`config.mk`:
```
export PLATFORM = ihp-sg13g2
export DESIGN_NAME = store_burst_controller
export DESIGN_NICKNAME = d
export VERILOG_FILES = /design/src/rtl/store_burst_pkg.sv /design/src/rtl/burst_data_fifo.sv /design/src/rtl/store_burst_controller.sv
export SDC_FILE = /design/constraint.sdc
export NUM_CORES = 1
export LEC_CHECK = 0
export BUFFER_PORTS_ARGS = -buffer_cell sg13g2_buf_2
export CAP_MARGIN = 40
export CORE_ASPECT_RATIO = 0.5
export CORE_MARGIN = 20
export CORE_UTILIZATION = 45
export CTS_BUF_LIST = sg13g2_buf_8 sg13g2_buf_16
export DETAILED_ROUTE_END_ITERATION = 12
export PLACE_DENSITY_LB_ADDON = 0.08
export SYNTH_ARGS = -nofsm -noshare
export SYNTH_HDL_FRONTEND = slang
export SYNTH_HIERARCHICAL = 1
export SYNTH_SLANG_ARGS = --single-unit
```
`constraint.sdc`:
```
create_clock -name clk_i -period 3.05 [get_ports clk_i]
set_input_delay 0.1525 -clock clk_i [delete_from_list [all_inputs] [get_ports clk_i]]
set_output_delay 0.1525 -clock clk_i [all_outputs]
set_load 0.05 [all_outputs]
```
`src/rtl/store_burst_pkg.sv`:
```
// Shared types and constants for the store burst controller and its data FIFO.
package store_burst_pkg;

  typedef enum logic [2:0] {
    IDLE,
    COLLECT,
    REQUEST,
    TRANSFER,
    WAIT_DONE
  } burst_state_t;

  localparam int BEAT_BYTES = 4;
  localparam int LEN_WIDTH  = 8;

  // Address the next store must carry to extend the current burst; wraps at 32 bits.
  function automatic logic [31:0] next_word_address(input logic [31:0] base,
                                                    input logic [8:0]  count);
    return base + (32'(count) * 32'(BEAT_BYTES));
  endfunction

endpackage

```
`src/rtl/burst_data_fifo.sv`:
```
// Circular data buffer for collected stores: one write port, one registered read port,
// and a write-pointer rewind used to drop unvalidated entries on flush.
module burst_data_fifo #(
  parameter int DEPTH = 16,
  parameter int WIDTH = 32,
  localparam int PTR_W = $clog2(DEPTH)
) (
  input  logic             clk_i,
  input  logic             rst_n_i,
  input  logic             push_i,
  input  logic [WIDTH-1:0] push_data_i,
  input  logic             pull_i,
  input  logic             rewind_i,
  input  logic [PTR_W-1:0] rewind_count_i,
  output logic [WIDTH-1:0] rd_data_o
);

  logic [WIDTH-1:0] mem_q [DEPTH];
  logic [PTR_W-1:0] wr_ptr_q, wr_ptr_d;
  logic [PTR_W-1:0] rd_ptr_q, rd_ptr_d;
  logic [WIDTH-1:0] rd_data_q, rd_data_d;

  always_comb begin
    wr_ptr_d  = wr_ptr_q;
    rd_ptr_d  = rd_ptr_q;
    rd_data_d = rd_data_q;
    // Rewind wins over push so a flushed cycle never leaves a stale entry behind.
    if (rewind_i) begin
      wr_ptr_d = wr_ptr_q - rewind_count_i;
    end else if (push_i) begin
      wr_ptr_d = wr_ptr_q + PTR_W'(1);
    end
    if (pull_i) begin
      rd_data_d = mem_q[rd_ptr_q];
      rd_ptr_d  = rd_ptr_q + PTR_W'(1);
    end
  end

  always_ff @(posedge clk_i or negedge rst_n_i) begin
    if (!rst_n_i) begin
      wr_ptr_q  <= '0;
      rd_ptr_q  <= '0;
      rd_data_q <= '0;
    end else begin
      wr_ptr_q  <= wr_ptr_d;
      rd_ptr_q  <= rd_ptr_d;
      rd_data_q <= rd_data_d;
    end
  end

  always_ff @(posedge clk_i) begin
    if (push_i && !rewind_i) begin
      mem_q[wr_ptr_q] <= push_data_i;
    end
  end

  assign rd_data_o = rd_data_q;

endmodule

```
`src/rtl/store_burst_controller.sv`:
```
// Gathers committed stores to consecutive words and writes them out as one memory burst
// once every collected store has been validated by writeback.
module store_burst_controller
  import store_burst_pkg::*;
#(
  parameter int BUFFER_DEPTH = 16,
  parameter int MAX_BURST    = 16,
  parameter int TIMEOUT      = 32
) (
  input  logic                 clk_i,
  input  logic                 rst_n_i,
  input  logic                 flush_i,
  input  logic                 st_valid_i,
  input  logic [31:0]          st_address_i,
  input  logic [31:0]          st_data_i,
  output logic                 st_ready_o,
  input  logic                 wb_valid_i,
  output logic                 mem_req_o,
  output logic [31:0]          mem_address_o,
  output logic [LEN_WIDTH-1:0] mem_burst_len_o,
  input  logic                 mem_req_ack_i,
  output logic [31:0]          mem_data_o,
  output logic                 mem_data_valid_o,
  output logic                 mem_data_last_o,
  input  logic                 mem_data_ready_i,
  input  logic                 mem_done_i,
  output logic                 idle_o
);

  localparam int PTR_W = $clog2(BUFFER_DEPTH);
  localparam logic [8:0] MAX_COUNT   = 9'(MAX_BURST);
  localparam logic [5:0] TIMEOUT_CYC = 6'(TIMEOUT);

  burst_state_t state_q, state_d;
  logic [31:0]  base_q, base_d;
  logic [8:0]   count_q, count_d;
  logic [8:0]   validated_q, validated_d;
  logic [8:0]   beats_q, beats_d;
  logic [5:0]   timer_q, timer_d;
  logic         data_valid_q, data_valid_d;

  logic         push, pull, rewind;
  logic         consecutive, can_accept, close, last_beat;
  logic [31:0]  fifo_rd_data;

  assign consecutive = (st_address_i == next_word_address(base_q, count_q));
  assign can_accept  = (count_q < MAX_COUNT) && consecutive;
  assign close       = ((count_q == MAX_COUNT) || (st_valid_i && !consecutive) ||
                        (timer_q == TIMEOUT_CYC)) &&
                       (validated_q == count_q) && (count_q != 9'd0);
  assign last_beat   = (state_q == TRANSFER) && data_valid_q &&
                       (beats_q == count_q - 9'd1);

  always_comb begin
    state_d         = state_q;
    base_d          = base_q;
    count_d         = count_q;
    validated_d     = validated_q;
    beats_d         = beats_q;
    timer_d         = timer_q;
    data_valid_d    = data_valid_q;
    push            = 1'b0;
    pull            = 1'b0;
    rewind          = 1'b0;
    st_ready_o      = 1'b0;
    mem_req_o       = 1'b0;
    mem_address_o   = '0;
    mem_burst_len_o = '0;

    unique case (state_q)
      IDLE: begin
        st_ready_o = 1'b1;
        if (st_valid_i && !flush_i) begin
          push        = 1'b1;
          base_d      = st_address_i;
          count_d     = 9'd1;
          validated_d = 9'd0;
          timer_d     = '0;
          state_d     = COLLECT;
        end
      end
      COLLECT: begin
        st_ready_o = can_accept;
        if (flush_i) begin
          count_d = validated_q;
          rewind  = 1'b1;
          timer_d = '0;
          if (validated_q == 9'd0) state_d = IDLE;
        end else begin
          push = st_valid_i && can_accept;
          if (push) begin
            count_d = count_q + 9'd1;
            timer_d = '0;
          end else if (timer_q < TIMEOUT_CYC) begin
            timer_d = timer_q + 6'd1;
          end
          if (wb_valid_i && (validated_q < count_q)) validated_d = validated_q + 9'd1;
          // A store accepted in the closing cycle would be unvalidated, so closing waits for it.
          if (close && !push) state_d = REQUEST;
        end
      end
      REQUEST: begin
        mem_req_o       = 1'b1;
        mem_address_o   = base_q;
        mem_burst_len_o = LEN_WIDTH'(count_q - 9'd1);
        if (mem_req_ack_i) begin
          pull         = 1'b1;
          data_valid_d = 1'b1;
          state_d      = TRANSFER;
        end
      end
      TRANSFER: begin
        if (data_valid_q && mem_data_ready_i) begin
          beats_d = beats_q + 9'd1;
          if (last_beat) begin
            data_valid_d = 1'b0;
            state_d      = WAIT_DONE;
          end else begin
            pull = 1'b1;
          end
        end
      end
      WAIT_DONE: begin
        if (mem_done_i) begin
          count_d     = 9'd0;
          validated_d = 9'd0;
          beats_d     = 9'd0;
          timer_d     = '0;
          state_d     = IDLE;
        end
      end
      default: state_d = IDLE;
    endcase
  end

  always_ff @(posedge clk_i or negedge rst_n_i) begin
    if (!rst_n_i) begin
      state_q      <= IDLE;
      base_q       <= '0;
      count_q      <= '0;
      validated_q  <= '0;
      beats_q      <= '0;
      timer_q      <= '0;
      data_valid_q <= 1'b0;
    end else begin
      state_q      <= state_d;
      base_q       <= base_d;
      count_q      <= count_d;
      validated_q  <= validated_d;
      beats_q      <= beats_d;
      timer_q      <= timer_d;
      data_valid_q <= data_valid_d;
    end
  end

  burst_data_fifo #(
    .DEPTH(BUFFER_DEPTH),
    .WIDTH(32)
  ) u_fifo (
    .clk_i         (clk_i),
    .rst_n_i       (rst_n_i),
    .push_i        (push),
    .push_data_i   (st_data_i),
    .pull_i        (pull),
    .rewind_i      (rewind),
    .rewind_count_i(PTR_W'(count_q - validated_q)),
    .rd_data_o     (fifo_rd_data)
  );

  assign mem_data_valid_o = data_valid_q;
  assign mem_data_o       = data_valid_q ? fifo_rd_data : '0;
  assign mem_data_last_o  = last_beat;
  assign idle_o           = (state_q == IDLE) && (count_q == 9'd0);

endmodule

```
# Word-level counts from Yosys, hierarchy flattened
# Memories as Yosys holds them, arrays and structs flattened. A register that Yosys moved wholly into a read port is not among the register bits.
# Cells that the tools add are included.
# word_totals
mem_count	1
reg_bits	77
mem_bits_rw	512
elab_cells	126
# memory_table
name	words	width	read_ports	rd_ports_with_merged_regs	write_ports	line	text
u_fifo.mem_q	16	32	1	1	1	burst_data_fifo.sv:18	logic [WIDTH-1:0] mem_q [DEPTH];
# op_classes
mux	48
n_eq_ne	20
n_addsub	10
reduce_logical	35
n_lt_le_gt_ge	3
# op_table
cell	n
9-bit 2-to-1 mux	8
32-bit 2-to-1 mux	2
9-bit one-hot mux with 3 select lines	2
32-bit by 11-bit adder with 32-bit output	1
32-bit equality test	1
6-bit 2-to-1 mux	5
9-bit by 1-bit adder with 9-bit output, second input constant	3
3-bit 2-to-1 mux	8
9-bit equality test	2
9-bit logical NOT	2
6-bit one-hot mux with 3 select lines	1
9-bit one-hot mux with 2 select lines	1
3-bit one-hot mux with 5 select lines	1
1-bit logical AND	13
1-bit 2-to-1 mux	13
2-bit != test, second input constant	6
4-bit AND reduction	3
9-bit by 5-bit equality test with 1-bit output, second input constant	1
9-bit by 5-bit less-than comparator with 1-bit output, second input constant	1
9-bit less-than comparator	1
3-bit != test, second input constant	3
9-bit nonzero test	1
9-bit by 1-bit subtractor with 9-bit output, second input constant	1
4-bit by 1-bit adder with 4-bit output, second input constant	2
21 further kinds	34

# Longest topological paths before layout
# Gate-level depths: netlist (run 1).
# logic_depth
depth_word	12
mapped_depth	22
mapped_depth_nobuf	16

# Modules after synthesis
# The synthesis (run 1) kept the hierarchy.
# modules_own_cells
mod	seq_area_each_um2	area_each_um2	n_inst	cells_per_inst
burst_data_fifo	27041.8	46041.6	1	1580
store_burst_controller	3380.2	10613.7	1	774

# Worst setup path after synthesis (run 1)
# Ideal clock, no wire load.
# synth_timing
path_kind	register to register
from	reg count_q[2]
to	mem u_fifo.mem_q[10][10]
n_path_buf	4
stages_incl_launch_ff	20
slack_ps	260
setup_ps	122
required_ps	2928
arrival_time_ps	2668
path_cell_list	dfrbpq_1 -> buf_16 -> xnor2_1 -> nor4_2 -> nor3_2 -> o21ai_1 -> and4_2 -> mux2_1 -> nand4_1 -> nor3_2 -> nand3_1 -> and2_1 -> nor4_2 -> nor2b_2 -> nand3b_1 -> buf_2 -> nor2_1 -> buf_8 -> buf_8 -> mux2_1
# synth_via
elab_chain_len	9
# synth_lines
item	line	text
start: declaration	store_burst_controller.sv:36	logic [8:0] count_q, count_d;
start signal: assignment	store_burst_controller.sv:148	count_q <= count_d;
32-bit by 11-bit adder with 32-bit output	store_burst_pkg.sv:18	return base + (32'(count) * 32'(BEAT_BYTES));
32-bit equality test	store_burst_controller.sv:46	assign consecutive = (st_address_i == next_word_address(base_q, count_q));
1-bit logical AND (*)	store_burst_controller.sv:47	assign can_accept = (count_q < MAX_COUNT) && consecutive;
1-bit logical AND (*)	store_burst_controller.sv:90	push = st_valid_i && can_accept;
1-bit 2-to-1 mux (*)	store_burst_controller.sv:84	if (flush_i) begin
1-bit one-hot mux with 2 select lines (*)	store_burst_controller.sv:70	unique case (state_q)
via push	store_burst_controller.sv:42	logic push, pull, rewind;
1-bit logical AND (*)	burst_data_fifo.sv:52	if (push_i && !rewind_i) begin
1-bit 2-to-1 mux (*)	burst_data_fifo.sv:52	
1-bit 2-to-1 mux (implied by the code) (*)	burst_data_fifo.sv:53	mem_q[wr_ptr_q] <= push_data_i;
end: declaration	burst_data_fifo.sv:18	
# The timed path passes the listed nets; every way through them passes the cells marked *.

# Worst setup path in the final report (run 1)
# layout_timing
from	reg base_q[5]
to	mem u_fifo.mem_q[15][19]
# layout_via
elab_chain_len	9
# layout_lines
item	line	text
start: declaration	store_burst_controller.sv:35	logic [31:0] base_q, base_d;
start signal: assignment	store_burst_controller.sv:147	base_q <= base_d;
32-bit by 11-bit adder with 32-bit output	store_burst_pkg.sv:18	
32-bit equality test	store_burst_controller.sv:46	
1-bit logical AND	store_burst_controller.sv:47	
1-bit logical AND	store_burst_controller.sv:90	
1-bit 2-to-1 mux	store_burst_controller.sv:84	
1-bit one-hot mux with 2 select lines	store_burst_controller.sv:70	
via push	store_burst_controller.sv:42	
1-bit logical AND	burst_data_fifo.sv:52	
1-bit 2-to-1 mux	burst_data_fifo.sv:52	
1-bit 2-to-1 mux (implied by the code)	burst_data_fifo.sv:53	
# The timed path passes the listed nets, and every way through them passes these cells.

==> results of run 1 <==
-- cells by family after synthesis --
family / after synthesis
compound gates: 213
xor+xnor: 73
buf+inv: 295
flops: 621
mux: 713
other cells: 1
simple gates: 438
-- through the flow --
stage | instance area (sq um) | util (%) | std cells | TNS (ns)
final | 69400 | 56.3 | 3307 | -0.331
after global routing | 69400 | 56.3 | 3307 | -49.63
after CTS | 68100 | 55.3 | 3269 | 0
after detailed placement | 62500 | 50.7 | 3095 | -42.60
after global placement | 62500 | 50.7 | 3095 | -40.37
after floorplan | 60400 | - | 2865 | 0
-- power groups by stage --
stage / clock [mW] / combinational [mW] / sequential [mW]
after floorplan: 0 / 6.45 / 16.1
after global placement: 0 / 7.66 / 16.6
after detailed placement: 0 / 7.70 / 16.6
after CTS: 7.20 / 7.82 / 16.5
after global routing: 7.48 / 8.42 / 16.7
final: 7.11 / 7.82 / 16.5
-- final cells by class --
class,instances,share of cell area (%)
inverters,33,0.259
repair buffers,606,11.3
multi-input cells,1437,32.9
flip-flops and latches,621,43.8
clock buffers,98,6.37
tie cells,512,5.35
-- sequential cells by signal, indices dropped and copies added, names as in the netlist --
signal,count
u_fifo/mem_q,512
base_q,32
u_fifo/rd_data_o,32
beats_q,9
count_q,9
validated_q,9
timer_q,6
u_fifo/rd_ptr_q,4
u_fifo/wr_ptr_q,4
state_q,3
mem_data_valid_o,1
-- placed cells by master (no fill, tap or decap), types with 9 or more instances in the layout --
cell and n:
dfrbpq_1 617, mux2_1 584, tiehi 512, buf_1 262, buf_2 182, buf_16 142, mux4_1 128, and2_1 85
nor2_1 79, a22oi_1 78, nand2_1 75, dlygate4sd3_1 64, o21ai_1 59, xnor2_1 52, buf_8 50, a21oi_1 48
inv_1 33, nand3_1 32, nor2b_1 28, xor2_1 21, nand2b_1 19, a21o_1 17, nand4_1 17, nor3_1 14
nor4_1 11, nand3b_1 11, nor2_2 11, or2_1 10, nor4_2 9, and4_1 9
-- worst paths after layout --
check | endpoint | slack [ns] | cells past startpoint
hold reg to reg | u_fifo/rd_data_o[15] | 0.31 | 1
setup / recovery | u_fifo/mem_q[15][19] | -0.03 | 22
setup reg to reg | u_fifo/mem_q[15][19] | -0.03 | 22
min in group asynchronous | u_fifo/rd_data_o[9] | 0.13 | 1
hold / removal | u_fifo/mem_q[15][2] | 0.08 | 2
max in group asynchronous | base_q[4] | 2.01 | 4
-- critical path, cell delays in order, from the launching register on --
cell      delay (ns)
dfrbpq_1        0.20
xnor2_1         0.13
nor4_2          0.18
nor3_2          0.10
o21ai_1         0.15
buf_1           0.10
and4_2          0.19
and2_1          0.10
o21ai_1         0.06
a221oi_1        0.22
buf_2           0.13
nand3_1         0.07
and2_1          0.11
nor4_2          0.15
buf_2           0.14
nand2_2         0.06
nor2_2          0.06
buf_2           0.11
nand2_2         0.13
nor2_2          0.18
buf_8           0.13
buf_8           0.09
mux2_1          0.16
-- metal layers --
| layer | track usage [%] | up-vias | part of all wire [%] |
|---|---|---|---|
| Metal5 | 0 | - | 0 |
| Metal4 | 0.0817 | 0 | 0.82 |
| Metal3 | 15.9 | 161 | 48 |
| Metal2 | 20.1 | 9181 | 51 |
| Metal1 | - | 10500 | - |
-- what timing repair did --
| action | 4_1_cts | 5_1_grt |
|---|---|---|
| hold buffers | 64 | 0 |
| pin swaps | 6 | 23 |
| hold endpoints to repair | 101 | 0 |
| gates resized for setup | 8 | 100 |
| cloned | 0 | 0 |
| setup buffers | 12 | 39 |
| endpoints found under the setup margin | 502 | 513 |
==> impl_metrics.xml, run 1 <==
<?xml version="1.0" encoding="UTF-8"?>
<metrics>
  <group name="status">
    <metric name="status" unit="">finished with violations</metric>
    <metric name="violations" unit="">max-fanout violations, negative setup slack</metric>
  </group>
  <group name="detailed_routing">
    <metric name="antenna_violating_nets_post_route" unit="">0</metric>
    <metric name="metal4_length" unit="um">910</metric>
    <metric name="routed_wl" unit="um">111000</metric>
    <metric name="wire_per_inst" unit="um">33.5</metric>
    <metric name="metal2Wirelength" unit="um">56300</metric>
    <metric name="drt_iter0_markers" unit="">674</metric>
    <metric name="wl_metal3" unit="um">53500</metric>
    <metric name="drt-pass1-iter-count" unit="">5</metric>
    <metric name="detail_route.drc_violations" unit="">0</metric>
    <metric name="vias_per_cell" unit="">5.99</metric>
    <metric name="via_count" unit="">19800</metric>
  </group>
  <group name="final_layout">
    <metric name="num-fill-cells" unit="">6143</metric>
    <metric name="final_layout_size_suffix_gt1_share" unit="%">12.6</metric>
    <metric name="multiInputGateArea" unit="sq um">22800</metric>
    <metric name="ff_latch_area" unit="sq um">30400</metric>
    <metric name="antenna_cells" unit="">0</metric>
    <metric name="design.final.nets" unit="">3378</metric>
    <metric name="syn2layout_area_growth" unit="%">22.6</metric>
  </group>
  <group name="synth">
    <metric name="compound_gate_fraction_of_synth_area" unit="%">3.85</metric>
    <metric name="synth_area_leaders" unit="">dfrbpq_1, mux2_1, mux4_1</metric>
    <metric name="synth_comb_area_leader" unit="">multiplexers</metric>
    <metric name="yosys_register_bits" unit="">621</metric>
    <metric name="synthDistinctLibCells" unit="">41</metric>
    <metric name="yosys_warning_total" unit="">4</metric>
    <metric name="most_common_cell_in_the_netlist" unit="">dfrbpq_1</metric>
    <metric name="synthXorXnorAreaFrac" unit="%">1.87</metric>
    <metric name="post-synth-top-area-fraction" unit="%">53.7</metric>
    <metric name="syn-instance-count" unit="">2354</metric>
    <metric name="synth-main-ff-cell" unit="">dfrbpq_1</metric>
    <metric name="synth.mux.area_fraction" unit="%">27.3</metric>
    <metric name="mappedNetlistArea" unit="sq um">56700</metric>
    <metric name="synth_top_cells_by_count" unit="">dfrbpq_1, mux2_1, buf_1</metric>
    <metric name="synth.largest_area_cell" unit="">dfrbpq_1</metric>
    <metric name="synth-seq-area-share" unit="%">53.7</metric>
    <metric name="average_instance_area_after_synthesis" unit="sq um">24.1</metric>
    <metric name="simple_gate_share_of_the_synthesized_area" unit="%">7.08</metric>
  </group>
  <group name="sta">
    <metric name="max_slew_margin" unit="%">74.7</metric>
    <metric name="period_needed" unit="ns">3.08</metric>
    <metric name="setup_viol_count_final" unit="">29</metric>
    <metric name="rsz0062_at_grt" unit="">yes</metric>
    <metric name="report.final.hold_viol_count" unit="">0</metric>
    <metric name="clock-skew-final" unit="ns">0.0153</metric>
    <metric name="final-max-slew-violation-count" unit="">0</metric>
    <metric name="post-route-worst-setup-slack" unit="ns">-0.0328</metric>
    <metric name="finalCritPeriodShare" unit="%">101</metric>
    <metric name="finalHoldWorstSlack" unit="ns">0.0773</metric>
    <metric name="max_freq" unit="MHz">324</metric>
    <metric name="transition_time_at_the_pin_with_the_least_slew_margin" unit="ns">0.634</metric>
    <metric name="drv_fanout" unit="">1</metric>
  </group>
  <group name="global_route">
    <metric name="global_route.usage.total" unit="%">8.93</metric>
    <metric name="grt_overflow_total" unit="">0</metric>
    <metric name="grt_pass1_wl" unit="um">165000</metric>
    <metric name="antenna_found_initial" unit="">0</metric>
    <metric name="grt_max_degree" unit="">17</metric>
    <metric name="first_global_vias" unit="">21800</metric>
  </group>
  <group name="clock_tree">
    <metric name="cts_tree" unit="">done</metric>
    <metric name="h-tree-depth" unit="">4</metric>
    <metric name="clkSinkCount" unit="">621</metric>
    <metric name="cts.root.buffer_cell" unit="">buf_16</metric>
    <metric name="clk_transition_reported_paths" unit="ns">0.02</metric>
    <metric name="insertion_delay_of_the_later_clocked_pin_in_the_worst_skew_pair" unit="ns">0.34</metric>
    <metric name="clk_path_buf_depth" unit="">3</metric>
    <metric name="cts-buffers-inserted" unit="">95</metric>
  </group>
  <group name="power">
    <metric name="share_seq_of_total_power" unit="%">52.5</metric>
    <metric name="fraction_of_power_consumed_by_the_clock_network" unit="%">22.6</metric>
    <metric name="intPower" unit="mW">24.5</metric>
    <metric name="totalPowerFinal" unit="mW">31.4</metric>
    <metric name="switching_share" unit="%">22.1</metric>
    <metric name="comb_power_share" unit="%">24.9</metric>
    <metric name="power_density" unit="nW/um^2">453</metric>
    <metric name="vdd_drop_max" unit="uV">7020</metric>
    <metric name="static-leakage-power" unit="nW">3910</metric>
    <metric name="switching_power" unit="mW">6.93</metric>
  </group>
  <group name="run">
    <metric name="max-cap-violations" unit="">0</metric>
  </group>
  <group name="placed_design">
    <metric name="post-place-ws" unit="ns">-0.166</metric>
    <metric name="io_buffer_count" unit="">148</metric>
    <metric name="place.gp.congestion" unit="">0.491</metric>
    <metric name="post-dp-hpwl" unit="um">81500</metric>
  </group>
  <group name="floorplanning">
    <metric name="std_cell_rows" unit="">65</metric>
    <metric name="number_of_well_taps" unit="">0</metric>
    <metric name="core_region_area" unit="sq um">123000</metric>
    <metric name="die_area" unit="sq um">158000</metric>
    <metric name="die-height" unit="um">291</metric>
    <metric name="io_pins" unit="">149</metric>
    <metric name="fp.dieW" unit="um">542</metric>
    <metric name="start_util" unit="%">46.0</metric>
  </group>
  <group name="critical_path">
    <metric name="worst-endpoint-arrival" unit="ns">3.30</metric>
    <metric name="worst_setup_path_startpoint" unit="">base_q[5]</metric>
    <metric name="critical_path_class" unit="">flop to flop</metric>
    <metric name="critical_path_rt" unit="ns">3.27</metric>
    <metric name="timing.rr.start" unit="">base_q[5]</metric>
    <metric name="setup.worst_path.end_class" unit="">flop</metric>
    <metric name="critical_path_peak_fanout" unit="">8</metric>
    <metric name="setup.worst_path.start_class" unit="">flop</metric>
  </group>
  <group name="hold_path">
    <metric name="hp-start" unit="">st_data_i[2]</metric>
    <metric name="hold_crit_class" unit="">input pin to flop</metric>
  </group>
</metrics>
Note: power is estimated with default switching activity, not from simulation.
==> run 2, diff against run 1 <==
--- a/config.mk
+++ b/config.mk
@@ -9,7 +9,7 @@
 export CAP_MARGIN = 40
 export CORE_ASPECT_RATIO = 0.5
 export CORE_MARGIN = 20
-export CORE_UTILIZATION = 45
+export CORE_UTILIZATION = 34
 export CTS_BUF_LIST = sg13g2_buf_8 sg13g2_buf_16
 export DETAILED_ROUTE_END_ITERATION = 12
 export PLACE_DENSITY_LB_ADDON = 0.08
==> impl_metrics.xml, run 2 (same netlist as run 1, synthesis figures left out) <==
<?xml version="1.0" encoding="UTF-8"?>
<metrics>
  <group name="status">
    <metric name="status" unit="">finished with violations</metric>
    <metric name="violations" unit="">max-fanout violations, negative setup slack</metric>
  </group>
  <group name="sta">
    <metric name="max_slew_margin" unit="%">76.7</metric>
    <metric name="finalHoldWorstSlack" unit="ns">0.155</metric>
    <metric name="final-max-slew-violation-count" unit="">0</metric>
    <metric name="setup_viol_count_final" unit="">210</metric>
    <metric name="transition_time_at_the_pin_with_the_least_slew_margin" unit="ns">0.583</metric>
    <metric name="clock-skew-final" unit="ns">0.0124</metric>
    <metric name="max_freq" unit="MHz">319</metric>
    <metric name="post-route-worst-setup-slack" unit="ns">-0.0804</metric>
    <metric name="fin_setup_tns" unit="ns">-5.14</metric>
    <metric name="drv_fanout" unit="">1</metric>
    <metric name="rsz0062_at_grt" unit="">yes</metric>
    <metric name="report.final.hold_viol_count" unit="">0</metric>
    <metric name="period_needed" unit="ns">3.13</metric>
    <metric name="finalCritPeriodShare" unit="%">103</metric>
  </group>
  <group name="floorplanning">
    <metric name="io_pins" unit="">149</metric>
    <metric name="fp.dieW" unit="um">617</metric>
    <metric name="die_area" unit="sq um">203000</metric>
    <metric name="std_cell_rows" unit="">75</metric>
    <metric name="number_of_well_taps" unit="">0</metric>
    <metric name="die-height" unit="um">329</metric>
    <metric name="core_region_area" unit="sq um">164000</metric>
    <metric name="start_util" unit="%">34.6</metric>
  </group>
  <group name="critical_path">
    <metric name="setup.worst_path.start_class" unit="">flop</metric>
    <metric name="critical_path_peak_fanout" unit="">8</metric>
    <metric name="worst_path_largest_cell_delay" unit="ns">0.20</metric>
    <metric name="setup.worst_path.end_class" unit="">flop</metric>
    <metric name="cp_top_family" unit="">simple AND/OR/NAND/NOR gates</metric>
    <metric name="crit_path_cell_trace" unit="">xnor2_1 &gt; nor4_2 &gt; nor3_2 &gt; o21ai_1 &gt; buf_2 &gt; buf_2 &gt; and4_1 &gt; a221oi_1 &gt; nand3b_1 &gt; nor3_2 &gt; nand3_1 &gt; and2_1 &gt; nor4_2 &gt; buf_2 &gt; nand2_2 &gt; nor2_2 &gt; buf_2 &gt; nand2_2 &gt; nor2_2 &gt; buf_8 &gt; buf_2 &gt; buf_8 &gt; mux2_1</metric>
    <metric name="crit_path_top_delay_cell" unit="">nor4_2</metric>
    <metric name="critical_path_rt" unit="ns">3.27</metric>
    <metric name="timing.rr.start" unit="">count_q[3]</metric>
    <metric name="critical_path_class" unit="">flop to flop</metric>
    <metric name="timing.critical_path.buf_inv" unit="">7</metric>
    <metric name="worst_setup_path_startpoint" unit="">count_q[3]</metric>
    <metric name="worst-endpoint-arrival" unit="ns">3.35</metric>
    <metric name="critPathMostFrequentCell" unit="">buf_2</metric>
  </group>
  <group name="final_layout">
    <metric name="largest_register_ffs" unit="">512</metric>
    <metric name="postLayoutCoreUtil" unit="%">42.9</metric>
    <metric name="final_layout_size_suffix_gt1_share" unit="%">13.4</metric>
    <metric name="design.final.nets" unit="">3442</metric>
    <metric name="final_common_cell" unit="">dfrbpq_1</metric>
    <metric name="multiInputGateArea" unit="sq um">22800</metric>
    <metric name="regMostFlops" unit="">u_fifo/mem_q</metric>
    <metric name="ff_latch_area" unit="sq um">30400</metric>
    <metric name="mostFrequentLayoutCells" unit="">dfrbpq_1, mux2_1, tiehi</metric>
    <metric name="num-fill-cells" unit="">9448</metric>
    <metric name="syn2layout_area_growth" unit="%">23.9</metric>
  </group>
  <group name="clock_tree">
    <metric name="insertion_delay_of_the_later_clocked_pin_in_the_worst_skew_pair" unit="ns">0.34</metric>
    <metric name="cts_tree" unit="">done</metric>
    <metric name="h-tree-depth" unit="">4</metric>
    <metric name="clkSinkCount" unit="">621</metric>
    <metric name="clk_transition_reported_paths" unit="ns">0.03</metric>
    <metric name="cts-buffers-inserted" unit="">95</metric>
    <metric name="cts.root.buffer_cell" unit="">buf_16</metric>
    <metric name="clk_path_buf_depth" unit="">3</metric>
  </group>
  <group name="global_route">
    <metric name="global_route.usage.total" unit="%">7.47</metric>
    <metric name="antenna_found_initial" unit="">0</metric>
    <metric name="first_global_vias" unit="">22100</metric>
    <metric name="grt_pass1_wl" unit="um">174000</metric>
    <metric name="grt_overflow_total" unit="">0</metric>
    <metric name="grt_max_degree" unit="">17</metric>
  </group>
  <group name="detailed_routing">
    <metric name="drt-pass1-iter-count" unit="">5</metric>
    <metric name="drt_iter0_markers" unit="">644</metric>
    <metric name="vias_per_cell" unit="">5.91</metric>
    <metric name="antenna_violating_nets_post_route" unit="">0</metric>
    <metric name="via_count" unit="">19900</metric>
    <metric name="detail_route.drc_violations" unit="">0</metric>
    <metric name="routed_wl" unit="um">119000</metric>
    <metric name="wire_per_inst" unit="um">35.2</metric>
  </group>
  <group name="hold_path">
    <metric name="hold_crit_class" unit="">input pin to flop</metric>
    <metric name="hp-start" unit="">st_valid_i</metric>
  </group>
  <group name="power">
    <metric name="totalPowerFinal" unit="mW">31.7</metric>
    <metric name="vdd_drop_max" unit="uV">5450</metric>
    <metric name="static-leakage-power" unit="nW">6360</metric>
    <metric name="power_density" unit="nW/um^2">452</metric>
  </group>
  <group name="placed_design">
    <metric name="io_buffer_count" unit="">148</metric>
    <metric name="post-dp-hpwl" unit="um">87700</metric>
    <metric name="post-place-ws" unit="ns">-0.178</metric>
    <metric name="place.gp.congestion" unit="">0.462</metric>
  </group>
  <group name="run">
    <metric name="max-cap-violations" unit="">0</metric>
  </group>
</metrics>
run 2: changes by cell type in the layout (fill, tap and decap cells not counted), sizes merged:
cell,before,now
antennanp,0,1
buf,640,701
dlygate4sd3,64,67
run 2: stage by stage:
step           instance area, sq um  cells
2_1_floorplan                 60400   2865
3_3_place_gp                  62900   3136
3_5_place_dp                  62900   3136
4_1_cts                       68900   3336
5_1_grt                       70200   3371
6_report                      70200   3372
run 2: layout make-up:
| type | instances | share of cell area, % |
|---|---|---|
| diodes | 1 | 0.00776 |
| clock buffers | 98 | 6.30 |
| inverters | 33 | 0.256 |
| multi-input cells | 1437 | 32.5 |
| flip-flops and latches | 621 | 43.4 |
| tie cells | 512 | 5.29 |
| repair buffers | 670 | 12.3 |
run 2: layer usage:
layer	track usage [%]	wire length, um
Metal2	16.1	58600
Metal3	13.9	59200
Metal4	0	883
Metal5	0	0
run 2: where the power goes:
part | switching, mW | internal, mW
logic | 3.45 | 4.64
clock network | 2.55 | 4.64
registers | 1.11 | 15.3
total | 7.11 | 24.6
run 2: final timing paths:
check / slack, ns / end / cells after the start
worst max-delay path: -0.08 / u_fifo/mem_q[7][26] / 23
worst min-delay path: 0.15 / timer_q[4] / 4
worst max register to register: -0.08 / u_fifo/mem_q[7][26] / 23
worst min register to register: 0.31 / u_fifo/wr_ptr_q[0] / 1
max in group asynchronous: 1.81 / u_fifo/rd_data_o[12] / 5
min in group asynchronous: 0.44 / base_q[17] / 2
run 2: timing repair:
item / in CTS / in global routing
endpoints found under the setup margin: 494 / 525
hold endpoints to repair: 105 / 0
hold buffers: 67 / 0
pin swaps: 16 / 25
gates resized for setup: 28 / 102
setup buffers: 35 / 41
run 2: worst register-to-register path: cells and delay by family (launching register included):
| family | cells | stage delay, ns |
|---|---|---|
| AO/OA/AOI/OAI | 2 | 0.20 |
| XOR/XNOR | 1 | 0.12 |
| buffers and inverters | 7 | 0.79 |
| flip-flops | 1 | 0.19 |
| multiplexers | 1 | 0.14 |
| AND/OR/NAND/NOR | 12 | 1.56 |
==> run 3, diff against run 2 <==
--- a/config.mk
+++ b/config.mk
@@ -5,6 +5,7 @@
 export SDC_FILE = /design/constraint.sdc
 export NUM_CORES = 1
 export LEC_CHECK = 0
+export ABC_AREA = 1
 export BUFFER_PORTS_ARGS = -buffer_cell sg13g2_buf_2
 export CAP_MARGIN = 40
 export CORE_ASPECT_RATIO = 0.5
==> impl_metrics.xml, run 3 <==
<?xml version="1.0" encoding="UTF-8"?>
<metrics>
  <group name="critical_path">
    <metric name="timing.critical_path.buf_inv" unit="">7</metric>
    <metric name="crit_path_top_delay_cell" unit="">dfrbpq_1</metric>
    <metric name="critical_path_class" unit="">flop to flop</metric>
    <metric name="r2r_cells" unit="">31</metric>
    <metric name="setup.worst_path.start_class" unit="">flop</metric>
    <metric name="critical_path_peak_fanout" unit="">8</metric>
    <metric name="rrSetupSlack" unit="ns">-0.01</metric>
    <metric name="setup.worst_path.end_class" unit="">flop</metric>
    <metric name="cp_top_family" unit="">simple AND/OR/NAND/NOR gates</metric>
    <metric name="timing.rr.start" unit="">base_q[2]</metric>
    <metric name="worst-endpoint-arrival" unit="ns">3.28</metric>
    <metric name="worst_path_largest_cell_delay" unit="ns">0.18</metric>
    <metric name="critical_path_rt" unit="ns">3.27</metric>
    <metric name="critPathMostFrequentCell" unit="">nand2_2</metric>
    <metric name="timing.rr.end" unit="">u_fifo/mem_q[0][5]</metric>
  </group>
  <group name="final_layout">
    <metric name="syn2layout_area_growth" unit="%">26.1</metric>
    <metric name="final_layout_size_suffix_gt1_share" unit="%">19.9</metric>
    <metric name="mostFrequentLayoutCells" unit="">dfrbpq_1, nand2_1, o21ai_1</metric>
    <metric name="postLayoutCoreUtil" unit="%">43.8</metric>
    <metric name="antenna_cells" unit="">0</metric>
    <metric name="final_common_cell" unit="">dfrbpq_1</metric>
    <metric name="regMostFlops" unit="">u_fifo/mem_q</metric>
    <metric name="largest_register_ffs" unit="">512</metric>
    <metric name="layoutNonFillerInstCount" unit="">4883</metric>
    <metric name="design.final.nets" unit="">4954</metric>
  </group>
  <group name="detailed_routing">
    <metric name="antenna_violating_nets_post_route" unit="">0</metric>
    <metric name="routed_wl" unit="um">147000</metric>
    <metric name="drt_iter0_markers" unit="">1029</metric>
    <metric name="via_count" unit="">27000</metric>
    <metric name="drt-pass1-iter-count" unit="">4</metric>
    <metric name="detail_route.drc_violations" unit="">0</metric>
    <metric name="vias_per_cell" unit="">5.52</metric>
    <metric name="wire_per_inst" unit="um">30.0</metric>
  </group>
  <group name="synth">
    <metric name="synthXorXnorAreaFrac" unit="%">1.74</metric>
    <metric name="average_instance_area_after_synthesis" unit="sq um">16.4</metric>
    <metric name="synthDistinctLibCells" unit="">35</metric>
    <metric name="synth_comb_area_leader" unit="">simple AND/OR/NAND/NOR gates</metric>
    <metric name="syn-instance-count" unit="">3759</metric>
    <metric name="most_common_cell_in_the_netlist" unit="">nand2_1</metric>
    <metric name="post-synth-top-area-fraction" unit="%">49.3</metric>
    <metric name="synth_area_leaders" unit="">dfrbpq_1, o21ai_1, nand2_1</metric>
    <metric name="synth.largest_area_cell" unit="">dfrbpq_1</metric>
    <metric name="mappedNetlistArea" unit="sq um">61700</metric>
    <metric name="synth-seq-area-share" unit="%">49.3</metric>
    <metric name="synth.mux.area_fraction" unit="%">0.147</metric>
    <metric name="simple_gate_share_of_the_synthesized_area" unit="%">24.6</metric>
    <metric name="synth-main-ff-cell" unit="">dfrbpq_1</metric>
    <metric name="synth_top_cells_by_count" unit="">nand2_1, dfrbpq_1, o21ai_1</metric>
    <metric name="yosys_register_bits" unit="">621</metric>
    <metric name="yosys_warning_total" unit="">4</metric>
    <metric name="compound_gate_fraction_of_synth_area" unit="%">11.7</metric>
  </group>
  <group name="status">
    <metric name="status" unit="">finished with violations</metric>
    <metric name="violations" unit="">max-fanout violations, negative setup slack</metric>
  </group>
  <group name="placed_design">
    <metric name="post-dp-hpwl" unit="um">111000</metric>
    <metric name="io_buffer_count" unit="">148</metric>
    <metric name="place.gp.congestion" unit="">0.480</metric>
    <metric name="dp.cells" unit="">4670</metric>
  </group>
  <group name="sta">
    <metric name="max_freq" unit="MHz">326</metric>
    <metric name="clock-skew-final" unit="ns">0.0207</metric>
    <metric name="post-route-worst-setup-slack" unit="ns">-0.0131</metric>
    <metric name="finalHoldWorstSlack" unit="ns">0.0623</metric>
    <metric name="drv_fanout" unit="">1</metric>
    <metric name="period_needed" unit="ns">3.06</metric>
    <metric name="transition_time_at_the_pin_with_the_least_slew_margin" unit="ns">0.526</metric>
    <metric name="max_slew_margin" unit="%">79.0</metric>
    <metric name="finalCritPeriodShare" unit="%">100</metric>
    <metric name="rsz0062_at_grt" unit="">yes</metric>
    <metric name="final-max-slew-violation-count" unit="">0</metric>
    <metric name="report.final.hold_viol_count" unit="">0</metric>
    <metric name="setup_viol_count_final" unit="">1</metric>
  </group>
  <group name="global_route">
    <metric name="grt_overflow_total" unit="">0</metric>
    <metric name="grt_pass1_wl" unit="um">215000</metric>
    <metric name="grt_max_degree" unit="">17</metric>
    <metric name="antenna_found_initial" unit="">1</metric>
    <metric name="first_global_vias" unit="">28700</metric>
    <metric name="global_route.usage.total" unit="%">8.47</metric>
  </group>
  <group name="clock_tree">
    <metric name="insertion_delay_of_the_later_clocked_pin_in_the_worst_skew_pair" unit="ns">0.36</metric>
    <metric name="clkSinkCount" unit="">621</metric>
    <metric name="h-tree-depth" unit="">4</metric>
    <metric name="clk_path_buf_depth" unit="">3</metric>
    <metric name="clk_transition_reported_paths" unit="ns">0.03</metric>
    <metric name="cts_tree" unit="">done</metric>
    <metric name="cts.root.buffer_cell" unit="">buf_16</metric>
    <metric name="cts-buffers-inserted" unit="">95</metric>
  </group>
  <group name="hold_path">
    <metric name="hp-start" unit="">st_data_i[8]</metric>
    <metric name="whs_endpoint" unit="">u_fifo/mem_q[7][8]</metric>
    <metric name="hold_crit_class" unit="">input pin to flop</metric>
    <metric name="worst_hold_path.num_cells" unit="">3</metric>
  </group>
  <group name="floorplanning">
    <metric name="fp.dieW" unit="um">643</metric>
    <metric name="io_pins" unit="">149</metric>
    <metric name="core_region_area" unit="sq um">177000</metric>
    <metric name="start_util" unit="%">34.8</metric>
    <metric name="die_area" unit="sq um">219000</metric>
    <metric name="die-height" unit="um">341</metric>
    <metric name="number_of_well_taps" unit="">0</metric>
    <metric name="std_cell_rows" unit="">78</metric>
  </group>
  <group name="run">
    <metric name="max-cap-violations" unit="">0</metric>
  </group>
  <group name="power">
    <metric name="intPower" unit="mW">22.8</metric>
    <metric name="static-leakage-power" unit="nW">6760</metric>
    <metric name="power_density" unit="nW/um^2">410</metric>
    <metric name="share_seq_of_total_power" unit="%">49.4</metric>
    <metric name="totalPowerFinal" unit="mW">31.9</metric>
    <metric name="fraction_of_power_consumed_by_the_clock_network" unit="%">22.7</metric>
    <metric name="comb_power_share" unit="%">27.9</metric>
    <metric name="switching_share" unit="%">28.6</metric>
    <metric name="vdd_drop_max" unit="uV">15800</metric>
    <metric name="switching_power" unit="mW">9.14</metric>
  </group>
</metrics>
[run 3: changes by cell type in the layout (fill, tap and decap cells not counted), moves of 181 or more]
cell      delta
o21ai_1    +519
nand3_1    +263
nand2b_1   +181
nand2_2    +404
inv_1      +198
mux2_1     -579
nand2_1    +505
[run 3: area by class of cell]
| class | count | area [sq um] |
|---|---|---|
| tie cells | 512 | 3720 |
| fillers | 10700 | 99700 |
| clock buffers | 98 | 4420 |
| flip-flops and latches | 621 | 30400 |
| repair buffers | 791 | 14100 |
| multi-input cells | 2623 | 23800 |
| inverters | 238 | 1330 |
[run 3: kinds of logic after synthesis]
kind of cell,Yosys count
simple gates,1750
compound gates,794
flops,621
buf+inv,514
xor+xnor,74
mux,5
other cells,1
[run 3: worst max-delay path by stage]
| stage | start | endpoint | cells past startpoint |
|---|---|---|---|
| finish | base_q[2] | u_fifo/mem_q[0][5] | 31 |
| global route | base_q[2] | u_fifo/mem_q[5][1] | 30 |
| CTS | base_q[2] | u_fifo/mem_q[15][19] | 29 |
| detailed placement | count_q[2] | u_fifo/mem_q[6][29] | 32 |
| global placement | count_q[2] | u_fifo/mem_q[6][25] | 29 |
| floorplan | count_q[0] | u_fifo/mem_q[11][31] | 29 |
[run 3: worst reg2reg max path, delay by kind of cell, from the launching register on]
kind,cells,stage delay [ns]
AND/OR/NAND/NOR,21,1.70
buffers and inverters,7,0.68
AO/OA/AOI/OAI,2,0.27
flip-flops,1,0.18
XOR/XNOR,1,0.11
[run 3: per-stage QoR]
| step | setup slack (ns) | instance area [sq um] | TNS [ns] |
|---|---|---|---|
| 4_1_cts | -0.0911 | 74200 | -7.49 |
| 6_report | -0.0131 | 77800 | -0.0131 |
| 3_5_place_dp | -0.106 | 66100 | -7.91 |
| 5_1_grt | -0.287 | 77800 | -101.25 |
| 3_3_place_gp | -0.106 | 66100 | -7.58 |
| 2_1_floorplan | 0.247 | 65400 | 0 |
[run 3: repair_timing]
| action | 4_1_cts | 5_1_grt |
|---|---|---|
| endpoints found under the hold margin | 62 | 1 |
| endpoints found under the setup margin | 470 | 537 |
| setup buffers | 36 | 41 |
| hold buffers | 50 | 1 |
| resized for setup | 211 | 284 |
| pin swaps | 9 | 8 |
[run 3: power by group through the flow]
stage / sequential [mW] / combinational (mW) / clock, mW
global route: 16.0 / 10.1 / 7.66
global placement: 15.8 / 8.55 / 0
floorplan: 15.5 / 6.51 / 0
finish: 15.8 / 8.91 / 7.23
detailed placement: 15.8 / 8.58 / 0
CTS: 15.8 / 8.81 / 7.35
[run 3: per-layer routing]
layer | track usage, % | wire [um] | up-vias
Metal1 | - | - | 14500
Metal2 | 18.4 | 72900 | 12300
Metal3 | 15.6 | 72200 | 194
Metal4 | 0.0638 | 1530 | 0
Metal5 | 0 | 0 | -
